===== config.mk =====
export PLATFORM = ihp-sg13g2
export DESIGN_NAME = multi_edge_detect_flat
export DESIGN_NICKNAME = d
export VERILOG_FILES = /design/src/rtl/edge_detect_pkg.sv /design/src/rtl/multi_edge_detect_if.sv /design/src/rtl/edge_channel.sv /design/src/rtl/multi_edge_detect.sv /design/src/flat_wrapper.sv
export SDC_FILE = /design/constraint.sdc
export NUM_CORES = 1
export LEC_CHECK = 0
export ABC_AREA = 1
export BUFFER_PORTS_ARGS = -buffer_cell sg13g2_buf_1
export CORE_MARGIN = 20
export CORE_UTILIZATION = 39
export DETAILED_ROUTE_END_ITERATION = 16
export HOLD_SLACK_MARGIN = 0.12
export PLACE_DENSITY = 0.61
export SLEW_MARGIN = 20
export SYNTH_ARGS = -nofsm -noshare
export SYNTH_HDL_FRONTEND = slang
export SYNTH_HIERARCHICAL = 1
export SYNTH_SLANG_ARGS = --single-unit

===== constraint.sdc =====
create_clock -name SYNC_CLK_IN -period 2.45 [get_ports SYNC_CLK_IN]
set_input_delay 0.49 -clock SYNC_CLK_IN [delete_from_list [all_inputs] [get_ports SYNC_CLK_IN]]
set_output_delay 0.49 -clock SYNC_CLK_IN [all_outputs]
set_load 0.005 [all_outputs]

===== src/rtl/edge_detect_pkg.sv =====
// rtl/edge_detect_pkg.sv - shared edge-mode constants and helpers for multi_edge_detect
package edge_detect_pkg;

  localparam logic [1:0] EDGE_OFF  = 2'b00;
  localparam logic [1:0] EDGE_RISE = 2'b01;
  localparam logic [1:0] EDGE_FALL = 2'b10;
  localparam logic [1:0] EDGE_BOTH = 2'b11;

  // Ceiling log2; returns 0 for values <= 1.
  function automatic int clog2(input int value);
    int result;
    int rem;
    result = 0;
    rem = value - 1;
    while (rem > 0) begin
      result = result + 1;
      rem = rem >> 1;
    end
    return result;
  endfunction

endpackage


===== src/rtl/multi_edge_detect_if.sv =====
// rtl/multi_edge_detect_if.sv - channel input/output bundle for multi_edge_detect
interface multi_edge_detect_if
  import edge_detect_pkg::*;
#(
  parameter int CHANNELS  = 4,
  parameter int CNT_WIDTH = 8
);

  logic [CHANNELS-1:0]           ASYNC_IN;
  logic [2*CHANNELS-1:0]         MODE_IN;
  logic [CHANNELS-1:0]           CLEAR_IN;
  logic [CHANNELS-1:0]           LEVEL_OUT;
  logic [CHANNELS-1:0]           DETECT_OUT;
  logic [CHANNELS-1:0]           SEEN_OUT;
  logic [CHANNELS*CNT_WIDTH-1:0] COUNT_OUT;

  modport master (
    output ASYNC_IN, MODE_IN, CLEAR_IN,
    input  LEVEL_OUT, DETECT_OUT, SEEN_OUT, COUNT_OUT
  );

  modport slave (
    input  ASYNC_IN, MODE_IN, CLEAR_IN,
    output LEVEL_OUT, DETECT_OUT, SEEN_OUT, COUNT_OUT
  );

endinterface


===== src/rtl/edge_channel.sv =====
// rtl/edge_channel.sv - one channel: synchroniser, stability filter, edge qualify, counter, sticky flag
module edge_channel
  import edge_detect_pkg::*;
#(
  parameter int SYNC_STAGES = 2,
  parameter int FILTER_LEN  = 2,
  parameter int CNT_WIDTH   = 8
) (
  input  logic                 clk,
  input  logic                 resetn,
  input  logic                 async_in,
  input  logic [1:0]           mode,
  input  logic                 clear,
  output logic                 level,
  output logic                 detect,
  output logic                 seen,
  output logic [CNT_WIDTH-1:0] count
);

  localparam int                   FW      = clog2(FILTER_LEN + 1);
  localparam logic [FW-1:0]        FLIP_AT = FW'(FILTER_LEN - 1);
  localparam logic [CNT_WIDTH-1:0] CNT_MAX = '1;

  logic [SYNC_STAGES-1:0] sync_chain;
  logic                   sync_q;
  logic [FW-1:0]          fcnt;
  logic                   flip;
  logic                   qualified;
  logic                   event_q;

  assign sync_q = sync_chain[SYNC_STAGES-1];
  assign flip   = (sync_q != level) && (fcnt == FLIP_AT);

  // A flip is reported only when the current mode enables that direction;
  // the new level equals sync_q, so sync_q tells rise from fall.
  always_comb begin
    qualified = 1'b0;
    if (sync_q) qualified = (mode & EDGE_RISE) != EDGE_OFF;
    else        qualified = (mode & EDGE_FALL) != EDGE_OFF;
  end

  // Shift the asynchronous input through the synchroniser chain.
  always_ff @(posedge clk) begin
    if (!resetn) sync_chain <= '0;
    else         sync_chain <= {sync_chain[SYNC_STAGES-2:0], async_in};
  end

  // Stability filter: level follows sync_q only after FILTER_LEN differing cycles.
  always_ff @(posedge clk) begin
    if (!resetn) begin
      level   <= 1'b0;
      fcnt    <= '0;
      event_q <= 1'b0;
    end else begin
      event_q <= flip && qualified;
      if (sync_q == level) begin
        fcnt <= '0;
      end else if (flip) begin
        level <= sync_q;
        fcnt  <= '0;
      end else begin
        fcnt <= fcnt + FW'(1);
      end
    end
  end

  // Detect pulse, saturating counter and sticky flag share one edge; an event wins over clear.
  always_ff @(posedge clk) begin
    if (!resetn) begin
      detect <= 1'b0;
      seen   <= 1'b0;
      count  <= '0;
    end else begin
      detect <= event_q;
      if (event_q) begin
        seen <= 1'b1;
        if (clear)                count <= CNT_WIDTH'(1);
        else if (count != CNT_MAX) count <= count + CNT_WIDTH'(1);
      end else if (clear) begin
        seen  <= 1'b0;
        count <= '0;
      end
    end
  end

endmodule


===== src/rtl/multi_edge_detect.sv =====
// rtl/multi_edge_detect.sv - CHANNELS independent debounced edge detectors with counters
module multi_edge_detect
  import edge_detect_pkg::*;
#(
  parameter int CHANNELS    = 4,
  parameter int SYNC_STAGES = 2,
  parameter int FILTER_LEN  = 2,
  parameter int CNT_WIDTH   = 8
) (
  input  logic                SYNC_CLK_IN,
  input  logic                RESET_N_IN,
  multi_edge_detect_if.slave  bus
);

  for (genvar i = 0; i < CHANNELS; i++) begin : g_ch
    edge_channel #(
      .SYNC_STAGES (SYNC_STAGES),
      .FILTER_LEN  (FILTER_LEN),
      .CNT_WIDTH   (CNT_WIDTH)
    ) u_ch (
      .clk      (SYNC_CLK_IN),
      .resetn   (RESET_N_IN),
      .async_in (bus.ASYNC_IN[i]),
      .mode     (bus.MODE_IN[2*i +: 2]),
      .clear    (bus.CLEAR_IN[i]),
      .level    (bus.LEVEL_OUT[i]),
      .detect   (bus.DETECT_OUT[i]),
      .seen     (bus.SEEN_OUT[i]),
      .count    (bus.COUNT_OUT[CNT_WIDTH*i +: CNT_WIDTH])
    );
  end

endmodule

===== src/flat_wrapper.sv =====
// flat-port wrapper written by rule: the top's interface ports become plain ports
module multi_edge_detect_flat import edge_detect_pkg::*;
#(
  parameter int CHANNELS    = 4,
  parameter int SYNC_STAGES = 2,
  parameter int FILTER_LEN  = 2,
  parameter int CNT_WIDTH   = 8
)
  (SYNC_CLK_IN, RESET_N_IN, bus_ASYNC_IN, bus_MODE_IN, bus_CLEAR_IN, bus_LEVEL_OUT, bus_DETECT_OUT, bus_SEEN_OUT, bus_COUNT_OUT);
  multi_edge_detect_if #(.CHANNELS(CHANNELS), .CNT_WIDTH(CNT_WIDTH)) bus_i ();
  input  logic SYNC_CLK_IN;
  input  logic RESET_N_IN;
  input wire logic [$bits(bus_i.ASYNC_IN)-1:0] bus_ASYNC_IN;
  input wire logic [$bits(bus_i.MODE_IN)-1:0] bus_MODE_IN;
  input wire logic [$bits(bus_i.CLEAR_IN)-1:0] bus_CLEAR_IN;
  output wire logic [$bits(bus_i.LEVEL_OUT)-1:0] bus_LEVEL_OUT;
  output wire logic [$bits(bus_i.DETECT_OUT)-1:0] bus_DETECT_OUT;
  output wire logic [$bits(bus_i.SEEN_OUT)-1:0] bus_SEEN_OUT;
  output wire logic [$bits(bus_i.COUNT_OUT)-1:0] bus_COUNT_OUT;
  assign bus_i.ASYNC_IN = bus_ASYNC_IN;
  assign bus_i.MODE_IN = bus_MODE_IN;
  assign bus_i.CLEAR_IN = bus_CLEAR_IN;
  assign bus_LEVEL_OUT = bus_i.LEVEL_OUT;
  assign bus_DETECT_OUT = bus_i.DETECT_OUT;
  assign bus_SEEN_OUT = bus_i.SEEN_OUT;
  assign bus_COUNT_OUT = bus_i.COUNT_OUT;
  multi_edge_detect #(.CHANNELS(CHANNELS), .SYNC_STAGES(SYNC_STAGES), .FILTER_LEN(FILTER_LEN), .CNT_WIDTH(CNT_WIDTH)) u_core (.SYNC_CLK_IN(SYNC_CLK_IN), .RESET_N_IN(RESET_N_IN), .bus(bus_i));
endmodule

==> reports/summary.log, run 1 <==
[status] outcome complete, but fails checks
[status] violated checks max-fanout violations
[final_layout] share of layout cells above drive strength 1 5.417%
[placement] final weighted congestion in routability-driven placement 0.5140
[detailed_routing] post-route ant nets 0
[sta] Final Cycle Share 47.48%
[sta] Max-Slew Margin vs Limit 89.39%
[cts] post-cts resize count 0
[detailed_routing] drt wl/cell 19.18 µm
[synth] Synth Cell Area 0.005369 mm²
[die] tap cell count 0
[hold_path] path type of the worst min-delay path flop to flop
[global_routing] pin count of the biggest net entering global routing 17
[sta] final hold violation count 0
[detailed_routing] Metal4 Routed Length 104 µm
[sta] final sum of negative setup slack 0 ps
[cts] cts bufs inserted 17
[synth] number of synthesized register bits 64
[setup_path] reg-to-reg critical path startpoint u_core/g_ch[1].u_ch/count[1]
[sta] Fmax achieved 859.7 MHz
[sta] hold slack 255.8 ps
[cts] number of hold-repair buffers added at the cts stage 0
[setup_path] worst-path cell with the longest stage delay dfrbpq_1
[placement] buffers added on ports 61
[global_routing] overall routing resource usage 5.522%
[detailed_routing] overall routed net length 9.204 mm
[setup_path] critical-path maximum fanout 5
[sta] number of max-fanout violations in the final report 1
[setup_path] data arrival time of the critical path 670 ps
[die] Die W 157.3 µm
[synth] leading cell types by total area after synthesis dfrbpq_1 (58%), nand3_1 (9.1%), a21oi_1 (6.3%)
[final_layout] leading cell type in the layout, fill and taps excluded buf_1
[synth] area leader, netlist dfrbpq_1
[setup_path] Top delay family on crit path flip-flops
[cts] CTS clock-pin slew for the worst setup and hold paths 30 ps
[sta] RSZ-0062 raised after global routing false
[die] initial cell density of the core 40.42%
[global_routing] global-route wire length before repair 15.08 mm
[setup_path] CP Capture Type output port
[final_layout] commonest cells after routing, fill and taps aside buf_1 (67), dfrbpq_1 (64), tiehi (64), inv_1 (57), nand3_1 (54)
[global_routing] number of global-route vias before repair 2473
[detailed_routing] Metal2 routed wirelength after detailed routing 4.969 mm
[setup_path] Buffers & Inverters on Critical Path 1
[synth] count of distinct cell types in the synthesized netlist 18
[detailed_routing] total via count after detailed routing 2440
[detailed_routing] vias per cell 5.083
[detailed_routing] wire length on Metal3 4.130 mm
[placement] total half-perimeter wirelength after legalization and detailed placement 7.178 mm
[final_layout] area delta synth->final 24.47%
[final_layout] number of cells in the finished layout apart from fillers 480
[sta] number of max-slew violations in the final report 0
[die] floorplan core area 0.01328 mm²
[cts] post-CTS setup repair buffer count 0
[global_routing] number of antenna violations at the first check in global routing 0
[pwr] Power Density 339.3 mW/mm²
[cts] TritonCTS clock tree done
[setup_path] CP startpoint kind flop
[hold_path] hold_sp u_core/g_ch[1].u_ch/sync_chain[0]
[die] number of placement rows 30
[detailed_routing] DRC 0
[synth] number of standard cells after synthesis 336
[detailed_routing] detailed-routing iteration count for the pre-antenna-repair pass 5
[setup_path] Crit. Startpoint u_core/g_ch[2].u_ch/count[6]
[pwr] static leakage 0.4343 µW
[synth] yosys synthesis warning count 8
[cts] latest clock arrival within the worst-skew pair 330 ps
[global_routing] overall overflow remaining after global route 0
[final_layout] Layout Nets 500
[die] number of top-level pins 62
[synth] average cell area after synthesis 15.98 µm²
[synth] share of Yosys cell area claimed by the top area cell type 58.40%
[setup_path] cell-by-cell listing of the critical path buf_1
[sta] final period demand of the worst path 1163 ps
[setup_path] start-to-end type of the worst setup path flop to output port
[final_layout] ant diodes 0
[cts] TritonCTS Sinks 64
[setup_path] largest incremental delay on the critical path 230 ps
[die] vertical extent of the die 157.3 µm
[setup_path] worst endpoint required time 1960 ps
[sta] setup slack of the critical path after layout 1287 ps
[synth] register area share after synthesis 58.40%
[setup_path] flop2flop setup slack 1300 ps
[sta] slew at the pin closest to its max-slew limit 266.0 ps
[placement] placed instance count 463
[pwr] Max IR drop VDD 0.003622 V
[die] total die area 0.02475 mm²
[sta] clock skew after layout 3.170 ps
[cts] master cell of the clock root buffer buf_4
[detailed_routing] number of DRC violations after detailed-routing iteration 0 108
[placement] Worst Setup Slack post-DPL 1022 ps
[cts] number of H-tree levels 4
[sta] total of endpoints with negative setup slack in the final report 0
[cts] maximum count of clock buffers along a single path 2
[run] number of violations of the max-capacitance limit 0
==> through the flow <==
step	power, µW	cell area, µm²	utilization (%)
after CTS	2288	6682	50.31
after global placement	1506	6291	47.36
after global routing	2345	6682	50.31
after floorplan	1483	5804	-
after detailed placement	1507	6291	47.36
final	2267	6682	50.31
==> state kept, by name, indices dropped and copies added, names as in the netlist <==
| signal | cells |
|---|---|
| u_core/g_ch.u_ch/count | 32 |
| u_core/g_ch.u_ch/detect | 4 |
| u_core/g_ch.u_ch/level | 4 |
| u_core/g_ch.u_ch/sync_chain | 8 |
| u_core/g_ch.u_ch/event_q | 4 |
| u_core/g_ch.u_ch/fcnt | 8 |
| u_core/g_ch.u_ch/seen | 4 |
==> report_power, final <==
group / switching [µW] / internal (µW) / total, µW
logic: 39.8 / 16.4 / 56.2
registers: 6.11 / 1430 / 1440
clock network: 283 / 491 / 774
total: 329 / 1940 / 2270
==> layer usage <==
metal   vias to the layer above  global-route usage, %  part of all wire, %
Metal5                        -                      0                    0
Metal2                     1040                  14.02                   54
Metal1                     1382                      -                    -
Metal4                        0                      0                  1.1
Metal3                       18                  8.681                   45
==> path summary, 6_finish.rpt <==
path	end	depth (start not counted)
hold reg to reg	u_core/g_ch[1].u_ch/sync_chain[1]	2
setup reg to reg	u_core/g_ch[1].u_ch/count[1]	6
hold / removal	u_core/g_ch[1].u_ch/sync_chain[1]	2
setup / recovery	bus_COUNT_OUT[22]	1
==> layout make-up <==
cell class / count / area (µm²)
tie: 64 / 464.5
multi-input combinational: 211 / 1894
timing repair buffer: 67 / 486.3
clock buffer: 17 / 391.9
fill: 800 / 6599
sequential: 64 / 3135
inverter: 57 / 310.3
==> cell usage after synthesis <==
library cell and instances:
nand2_1 40, xor2_1 3, and2_1 3, o21ai_1 15
nor2_1 9, nor3_2 4, nand3_1 54, or2_2 1
nor3_1 4, nor4_1 4, nor2b_1 4, nand2b_1 25
tiehi 4, dfrbpq_1 64, inv_1 57, a21oi_1 37
nand4_1 4, nand2_2 4
==> cells by family after synthesis <==
family	after synthesis	share of synthesized area, %
AO/OA/AOI/OAI	52	8.787
XOR/XNOR	3	0.8111
buffers and inverters	57	5.779
flip-flops	64	58.40
other	4	0.5407
AND/OR/NAND/NOR	156	25.68
Power figures use the tool's default switching activity.
==> run 2, diff against run 1 <==
- PLACE_DENSITY: 0.61 -> 0.63
- clock period: 2.45 -> 1 ns (I/O delays scaled with it)
==> reports/summary.log, run 2 (same netlist as run 1, synthesis figures left out) <==
[status] outcome complete, but fails checks [unchanged]
[status] violated checks max-fanout violations, negative setup slack [was max-fanout violations]
[setup_path] Top delay family on crit path simple AND/OR/NAND/NOR gates [was flip-flops]
[cts] TritonCTS clock tree done [unchanged]
[setup_path] worst-path cell with the longest stage delay dfrbpq_2 [was dfrbpq_1]
[setup_path] start-to-end type of the worst setup path flop to flop [was flop to output port]
[sta] number of max-fanout violations in the final report 1 [unchanged]
[placement] buffers added on ports 61 [unchanged]
[global_routing] number of global-route vias before repair 2523 [was 2473]
[sta] final hold violation count 0 [unchanged]
[final_layout] Final Util 54.08% [was 50.31%]
[setup_path] cell-by-cell listing of the critical path nand3_1 > nor3_2 > nand4_1 > nand2_2 > nand2_1 > a21oi_1 [was buf_1]
[placement] final weighted congestion in routability-driven placement 0.5178 [was 0.5140]
[detailed_routing] number of DRC violations after detailed-routing iteration 0 115 [was 108]
[setup_path] critical-path maximum fanout 7 [was 5]
[die] number of placement rows 30 [unchanged]
[sta] Final Cycle Share 105.3%
[die] floorplan core area 0.01328 mm² [unchanged]
[placement] Worst Setup Slack post-DPL 14.74 ps [was 1022 ps]
[sta] final period demand of the worst path 1053 ps
[final_layout] ant diodes 0 [unchanged]
[cts] TritonCTS Sinks 64 [unchanged]
[pwr] Power Density 775.8 mW/mm² [was 339.3 mW/mm²]
[die] vertical extent of the die 157.3 µm [unchanged]
[die] tap cell count 0 [unchanged]
[detailed_routing] total via count after detailed routing 2558 [was 2440]
[pwr] static leakage 0.4093 µW [was 0.4343 µW]
[final_layout] number of flip-flops under the largest register name 32 [unchanged]
[sta] Fmax achieved 950.0 MHz
[global_routing] overall routing resource usage 5.481% [was 5.522%]
[sta] setup slack of the critical path after layout -52.60 ps [was 1287 ps]
[die] total die area 0.02475 mm² [unchanged]
[cts] latest clock arrival within the worst-skew pair 330 ps [about the same]
[sta] clock skew after layout 4.991 ps [was 3.170 ps]
[detailed_routing] vias per cell 4.900 [was 5.083]
[final_layout] leading cell type in the layout, fill and taps excluded buf_1 [unchanged]
[sta] total of endpoints with negative setup slack in the final report 7 [was 0]
[detailed_routing] DRC 0 [unchanged]
[sta] hold slack 146.7 ps [was 255.8 ps]
[global_routing] global-route wire length before repair 15.16 mm [was 15.08 mm]
[run] number of violations of the max-capacitance limit 0 [unchanged]
[die] Die W 157.3 µm [unchanged]
[die] number of top-level pins 62 [unchanged]
[setup_path] CP startpoint kind flop [unchanged]
[setup_path] CP Capture Type flop [was output port]
[sta] RSZ-0062 raised after global routing true [was false]
[pwr] Max IR drop VDD 0.007880 V [was 0.003622 V]
[global_routing] number of antenna violations at the first check in global routing 0 [unchanged]
[detailed_routing] drt wl/cell 18.28 µm [was 19.18 µm]
[cts] master cell of the clock root buffer buf_4 [unchanged]
[die] initial cell density of the core 40.42% [unchanged]
[final_layout] area delta synth->final 33.80% [was 24.47%]
[sta] number of max-slew violations in the final report 0 [unchanged]
[global_routing] overall overflow remaining after global route 0 [unchanged]
[final_layout] Layout Nets 542 [was 500]
[cts] CTS clock-pin slew for the worst setup and hold paths 30 ps [about the same]
[cts] number of H-tree levels 4 [unchanged]
[hold_path] path type of the worst min-delay path input pin to flop [was flop to flop]
[detailed_routing] detailed-routing iteration count for the pre-antenna-repair pass 4 [was 5]
[final_layout] share of layout cells above drive strength 1 9.195% [was 5.417%]
[setup_path] flop2flop setup slack -50 ps [was 1300 ps]
[final_layout] commonest cells after routing, fill and taps aside buf_1 (88), tiehi (64), dfrbpq_1 (58), inv_1 (57), nand3_1 (54) [was buf_1 (67), dfrbpq_1 (64), tiehi (64), inv_1 (57), nand3_1 (54)]
[setup_path] worst endpoint required time 1200 ps [was 1960 ps]
[detailed_routing] overall routed net length 9.543 mm [was 9.204 mm]
[setup_path] data arrival time of the critical path 1250 ps [was 670 ps]
[global_routing] pin count of the biggest net entering global routing 17 [unchanged]
[setup_path] Buffers & Inverters on Critical Path 0 [was 1]
[placement] total half-perimeter wirelength after legalization and detailed placement 7.408 mm [was 7.178 mm]
[sta] slew at the pin closest to its max-slew limit 277.7 ps [was 266.0 ps]
[final_layout] largest registers ranked by flip-flop count u_core/g_ch.u_ch/count (32), u_core/g_ch.u_ch/fcnt (8), u_core/g_ch.u_ch/sync_chain (8) [unchanged]
[sta] Max-Slew Margin vs Limit 88.92% [was 89.39%]
[cts] cts bufs inserted 17 [unchanged]
[setup_path] largest incremental delay on the critical path 210 ps [was 230 ps]
[cts] maximum count of clock buffers along a single path 2 [unchanged]
[detailed_routing] post-route ant nets 0 [unchanged]
[final_layout] register name with the most flops u_core/g_ch.u_ch/count [unchanged]
-- run 2: changes by cell type in the layout (fill, tap and decap cells not counted), sizes merged --
cell	previous run	this run
buf	84	112
dlygate4sd3	0	14
-- run 2: path summary, 6_finish.rpt --
path	startpoint	end	cells after the start
worst min-delay path	bus_CLEAR_IN[3]	u_core/g_ch[3].u_ch/count[7]	4
worst max register to register	u_core/g_ch[3].u_ch/count[2]	u_core/g_ch[3].u_ch/count[4]	6
worst max-delay path	u_core/g_ch[3].u_ch/count[2]	u_core/g_ch[3].u_ch/count[4]	6
worst min register to register	u_core/g_ch[1].u_ch/sync_chain[0]	u_core/g_ch[1].u_ch/sync_chain[1]	2
-- run 2: repair_timing --
item,4_1_cts,5_1_grt
setup buffers,0,4
endpoints found under the hold margin,10,0
gates resized for setup,0,20
setup endpoints to repair,0,33
hold buffers,14,0
-- run 2: worst min-delay path: stages --
cell,delay (ps)
buf_1,70
inv_1,50
nand2_1,50
a21oi_1,60
-- run 2: final cells by class --
type / count / area [µm²]
Fill cell: 785 / 6098
Sequential cell: 64 / 3146
Multi-Input combinational cell: 211 / 1934
Timing Repair Buffer: 109 / 936.2
Tie cell: 64 / 464.5
Clock buffer: 17 / 391.9
Inverter: 57 / 310.3
-- run 2: where the power goes --
| part | switching [µW] | internal, µW | total (µW) |
|---|---|---|---|
| registers | 14.2 | 3510 | 3520 |
| logic | 107 | 78.3 | 185 |
| clock network | 665 | 1200 | 1870 |
| total | 786 | 4790 | 5570 |
-- run 2: per-stage QoR --
step / cells / TNS, ps / instance area, µm² / power (µW)
finish: 522 / -261.5 / 7183 / 5573
CTS: 518 / 0 / 7091 / 5628
global route: 522 / -1190 / 7183 / 5766
global placement: 487 / 0 / 6470 / 3696
floorplan: 396 / 0 / 5804 / 3633
detailed placement: 487 / 0 / 6470 / 3699
-- run 2: metal layers --
layer	vias to the layer above	track usage, %	routed length, µm
Metal1	1457	-	-
Metal2	1061	13.95	5261
Metal3	38	8.595	4175
Metal4	2	0	96
Metal5	-	0	9
==> run 3, diff against run 2 <==
- ABC_AREA: 1 -> unset
==> reports/summary.log, run 3 <==
[cts] cts bufs inserted 17 [unchanged]
[sta] RSZ-0062 raised after global routing false [was true]
[die] initial cell density of the core 41.31% [was 40.42%]
[pwr] Power Density 805.1 mW/mm² [was 775.8 mW/mm²]
[final_layout] area of all placed cells without fillers 0.006844 mm² [was 0.007183 mm²]
[cts] TritonCTS Sinks 64 [unchanged]
[setup_path] worst endpoint required time 1210 ps [was 1200 ps]
[final_layout] ant diodes 0 [unchanged]
[sta] total of endpoints with negative setup slack in the final report 1 [was 7]
[status] violated checks max-fanout violations, negative setup slack [unchanged]
[global_routing] number of global-route vias before repair 2317 [was 2523]
[die] number of placement rows 29 [was 30]
[die] total die area 0.02423 mm² [was 0.02475 mm²]
[final_layout] leading cell type in the layout, fill and taps excluded buf_1 [unchanged]
[final_layout] area delta synth->final 31.20% [was 33.80%]
[sta] Final Cycle Share 100.3% [was 105.3%]
[final_layout] total of fill cells in the finished design 719 [was 785]
[final_layout] register name with the most flops u_core/g_ch.u_ch/count [unchanged]
[sta] Fmax achieved 997.1 MHz [was 950.0 MHz]
[pwr] total power draw 5510 µW [was 5573 µW]
[setup_path] number of cells traversed by the worst register-to-register path 4 [was 6]
[synth] yosys synthesis warning count 8 [unchanged]
[final_layout] number of flip-flops under the largest register name 32 [unchanged]
[placement] final weighted congestion in routability-driven placement 0.5000 [was 0.5178]
[global_routing] number of antenna violations at the first check in global routing 0 [unchanged]
[final_layout] share of layout cells above drive strength 1 6.416% [was 9.195%]
[placement] area of placed instances 0.006249 mm² [was 0.006470 mm²]
[die] number of top-level pins 62 [unchanged]
[status] outcome complete, but fails checks [unchanged]
[sta] clock skew after layout 4.880 ps [was 4.991 ps]
[cts] TritonCTS clock tree done [unchanged]
[cts] maximum count of clock buffers along a single path 2 [unchanged]
[detailed_routing] Metal4 Routed Length 91 µm [was 96 µm]
[synth] number of synthesized register bits 64 [unchanged]
[synth] share of Yosys cell area claimed by the top area cell type 60.10% [was 58.40%]
[detailed_routing] drt wl/cell 19.84 µm [was 18.28 µm]
[sta] number of max-fanout violations in the final report 1 [unchanged]
[sta] Max-Slew Margin vs Limit 92.16% [was 88.92%]
[cts] CTS clock-pin slew for the worst setup and hold paths 30 ps [about the same]
[sta] final hold violation count 0 [unchanged]
[synth] prevailing post-synth register cell dfrbpq_1 [unchanged]
[detailed_routing] post-route ant nets 0 [unchanged]
[detailed_routing] number of DRC violations after detailed-routing iteration 0 129 [was 115]
[sta] number of max-slew violations in the final report 0 [unchanged]
[placement] buffers added on ports 61 [unchanged]
[pwr] Max IR drop VDD 0.007795 V [was 0.007880 V]
[setup_path] data arrival time of the critical path 1220 ps [was 1250 ps]
[cts] number of H-tree levels 4 [unchanged]
[synth] area leader, netlist dfrbpq_1 [unchanged]
[global_routing] overall routing resource usage 5.394% [was 5.481%]
[global_routing] global-route wire length before repair 14.29 mm [was 15.16 mm]
[sta] slew at the pin closest to its max-slew limit 196.7 ps [was 277.7 ps]
[global_routing] overall overflow remaining after global route 0 [unchanged]
[setup_path] start-to-end type of the worst setup path input pin to flop [was flop to flop]
[die] floorplan core area 0.01263 mm² [was 0.01328 mm²]
[die] tap cell count 0 [unchanged]
[setup_path] cell repeated most along the worst path dlygate4sd3_1
[sta] setup slack of the critical path after layout -2.913 ps [was -52.60 ps]
[synth] leading cell types by total area after synthesis dfrbpq_1 (60%), a21oi_1 (6.4%), and2_1 (5.0%) [was dfrbpq_1 (58%), nand3_1 (9.1%), a21oi_1 (6.3%)]
[die] vertical extent of the die 155.7 µm [was 157.3 µm]
[global_routing] pin count of the biggest net entering global routing 17 [unchanged]
[pwr] static leakage 0.3918 µW [was 0.4093 µW]
[detailed_routing] total via count after detailed routing 2285 [was 2558]
[detailed_routing] DRC 0 [unchanged]
[cts] latest clock arrival within the worst-skew pair 330 ps [about the same]
[final_layout] Layout Nets 472 [was 542]
[final_layout] largest registers ranked by flip-flop count u_core/g_ch.u_ch/count (32), u_core/g_ch.u_ch/fcnt (8), u_core/g_ch.u_ch/sync_chain (8) [unchanged]
[final_layout] multi-input gate area in the final layout 0.001914 mm² [was 0.001934 mm²]
[setup_path] cell-by-cell listing of the critical path dlygate4sd3_1 > buf_1 > nand3b_1 > o21ai_1 > and3_1 > dlygate4sd3_1 [was nand3_1 > nor3_2 > nand4_1 > nand2_2 > nand2_1 > a21oi_1]
[setup_path] CP Capture Type flop [unchanged]
[die] Die W 155.7 µm [was 157.3 µm]
[detailed_routing] detailed-routing iteration count for the pre-antenna-repair pass 4 [unchanged]
[final_layout] commonest cells after routing, fill and taps aside buf_1 (78), tiehi (64), dfrbpq_1 (62), a21oi_1 (37), and2_1 (29) [was buf_1 (88), tiehi (64), dfrbpq_1 (58), inv_1 (57), nand3_1 (54)]
[detailed_routing] wire length on Metal3 4.037 mm [was 4.175 mm]
[synth] most frequent cells after synthesis dfrbpq_1 (64), a21oi_1 (37), and2_1 (29) [was dfrbpq_1 (64), inv_1 (57), nand3_1 (54)]
[final_layout] Storage cell area 0.003139 mm² [was 0.003146 mm²]
[setup_path] largest incremental delay on the critical path 360 ps [was 210 ps]
[sta] final period demand of the worst path 1003 ps [was 1053 ps]
[detailed_routing] Metal2 routed wirelength after detailed routing 4.836 mm [was 5.261 mm]
[setup_path] CP startpoint kind input pin [was flop]
[setup_path] worst-path cell with the longest stage delay dlygate4sd3_1 [was dfrbpq_2]
[detailed_routing] overall routed net length 8.969 mm [was 9.543 mm]
[cts] master cell of the clock root buffer buf_4 [unchanged]
[hold_path] Cells on Worst Hold Path 4 [unchanged]
[synth] count of distinct cell types in the synthesized netlist 23 [was 18]
[synth] average cell area after synthesis 18.56 µm² [was 15.98 µm²]
[run] number of violations of the max-capacitance limit 0 [unchanged]
[placement] total half-perimeter wirelength after legalization and detailed placement 7.131 mm [was 7.408 mm]
[synth] library cell with the highest instance count after synthesis dfrbpq_1 [unchanged]
[synth] number of standard cells after synthesis 281 [was 336]
[setup_path] critical-path maximum fanout 1 [was 7]
[detailed_routing] vias per cell 5.055 [was 4.900]
[synth] register area share after synthesis 60.10% [was 58.40%]
[synth] Synth Cell Area 0.005216 mm² [was 0.005369 mm²]
[hold_path] path type of the worst min-delay path input pin to flop [unchanged]
[run 3: cell types whose count changed in the layout (fill, tap and decap cells not counted), moves of 11 or more]
cell,delta
and4_1,+11
and2_1,+26
nor3_1,+15
nand2b_1,-13
inv_1,-36
nand3_1,-46
nand2_1,-27
[run 3: power breakdown]
part           internal (µW)  switching, µW
registers               3490           7.75
clock network           1200            675
logic                   62.6           74.9
[run 3: layout make-up]
type | count | area share, %
clock buffer | 17 | 5.726
inverter | 21 | 1.670
multi-input combinational | 191 | 27.97
sequential | 64 | 45.86
tie | 64 | 6.787
timing repair buffer | 95 | 11.98
[run 3: per-layer routing]
layer	vias to the layer above	track usage, %	share of wire [%]
Metal2	947	13.69	54
Metal4	2	0	1.0
Metal3	26	8.501	45
Metal5	-	0	0.033
Metal1	1310	-	-
[run 3: path summary, 6_finish.rpt]
path | slack, ps | endpoint | startpoint
setup reg to reg | 50 | u_core/g_ch[3].u_ch/event_q | u_core/g_ch[3].u_ch/sync_chain[1]
hold / removal | 140 | u_core/g_ch[1].u_ch/event_q | bus_MODE_IN[3]
setup / recovery | -3 | u_core/g_ch[3].u_ch/event_q | bus_MODE_IN[7]
hold reg to reg | 260 | u_core/g_ch[0].u_ch/sync_chain[1] | u_core/g_ch[0].u_ch/sync_chain[0]
[run 3: worst max-delay path, delay by kind of cell]
family	cells	cell delay, ps
buf+inv	3	760
compound gates	1	50
simple gates	2	200
[run 3: cell families (layout without fill, tap and decap cells)]
logic type,after synthesis,after routing,share of synthesized area (%)
AND/OR/NAND/NOR,131,131,25.04
flip-flops,64,64,60.10
AO/OA/AOI/OAI,53,53,9.496
buffers and inverters,22,133,2.643
other,4,64,0.5565
XOR/XNOR,4,4,1.113
multiplexers,3,3,1.043
[run 3: per-stage QoR]
stage               setup TNS [ps]  std cells  hold WS (ps)  util [%]  worst slack [ps]
global route                     0        452         124.9     54.20            0.9628
CTS                              0        451         129.7     54.01             17.35
detailed placement               0        423         255.0     49.48             27.95
global placement                 0        423         248.1     49.48             83.81
floorplan                        0        341         240.2         -             122.0
finish                      -2.913        452         144.7     54.20            -2.913
[run 3: what timing repair did]
action | 4_1_cts | 5_1_grt
setup buffers | 0 | 2
hold buffers | 11 | 0
setup endpoints to repair | 0 | 7
hold endpoints to repair | 10 | 0
gates resized for setup | 0 | 5
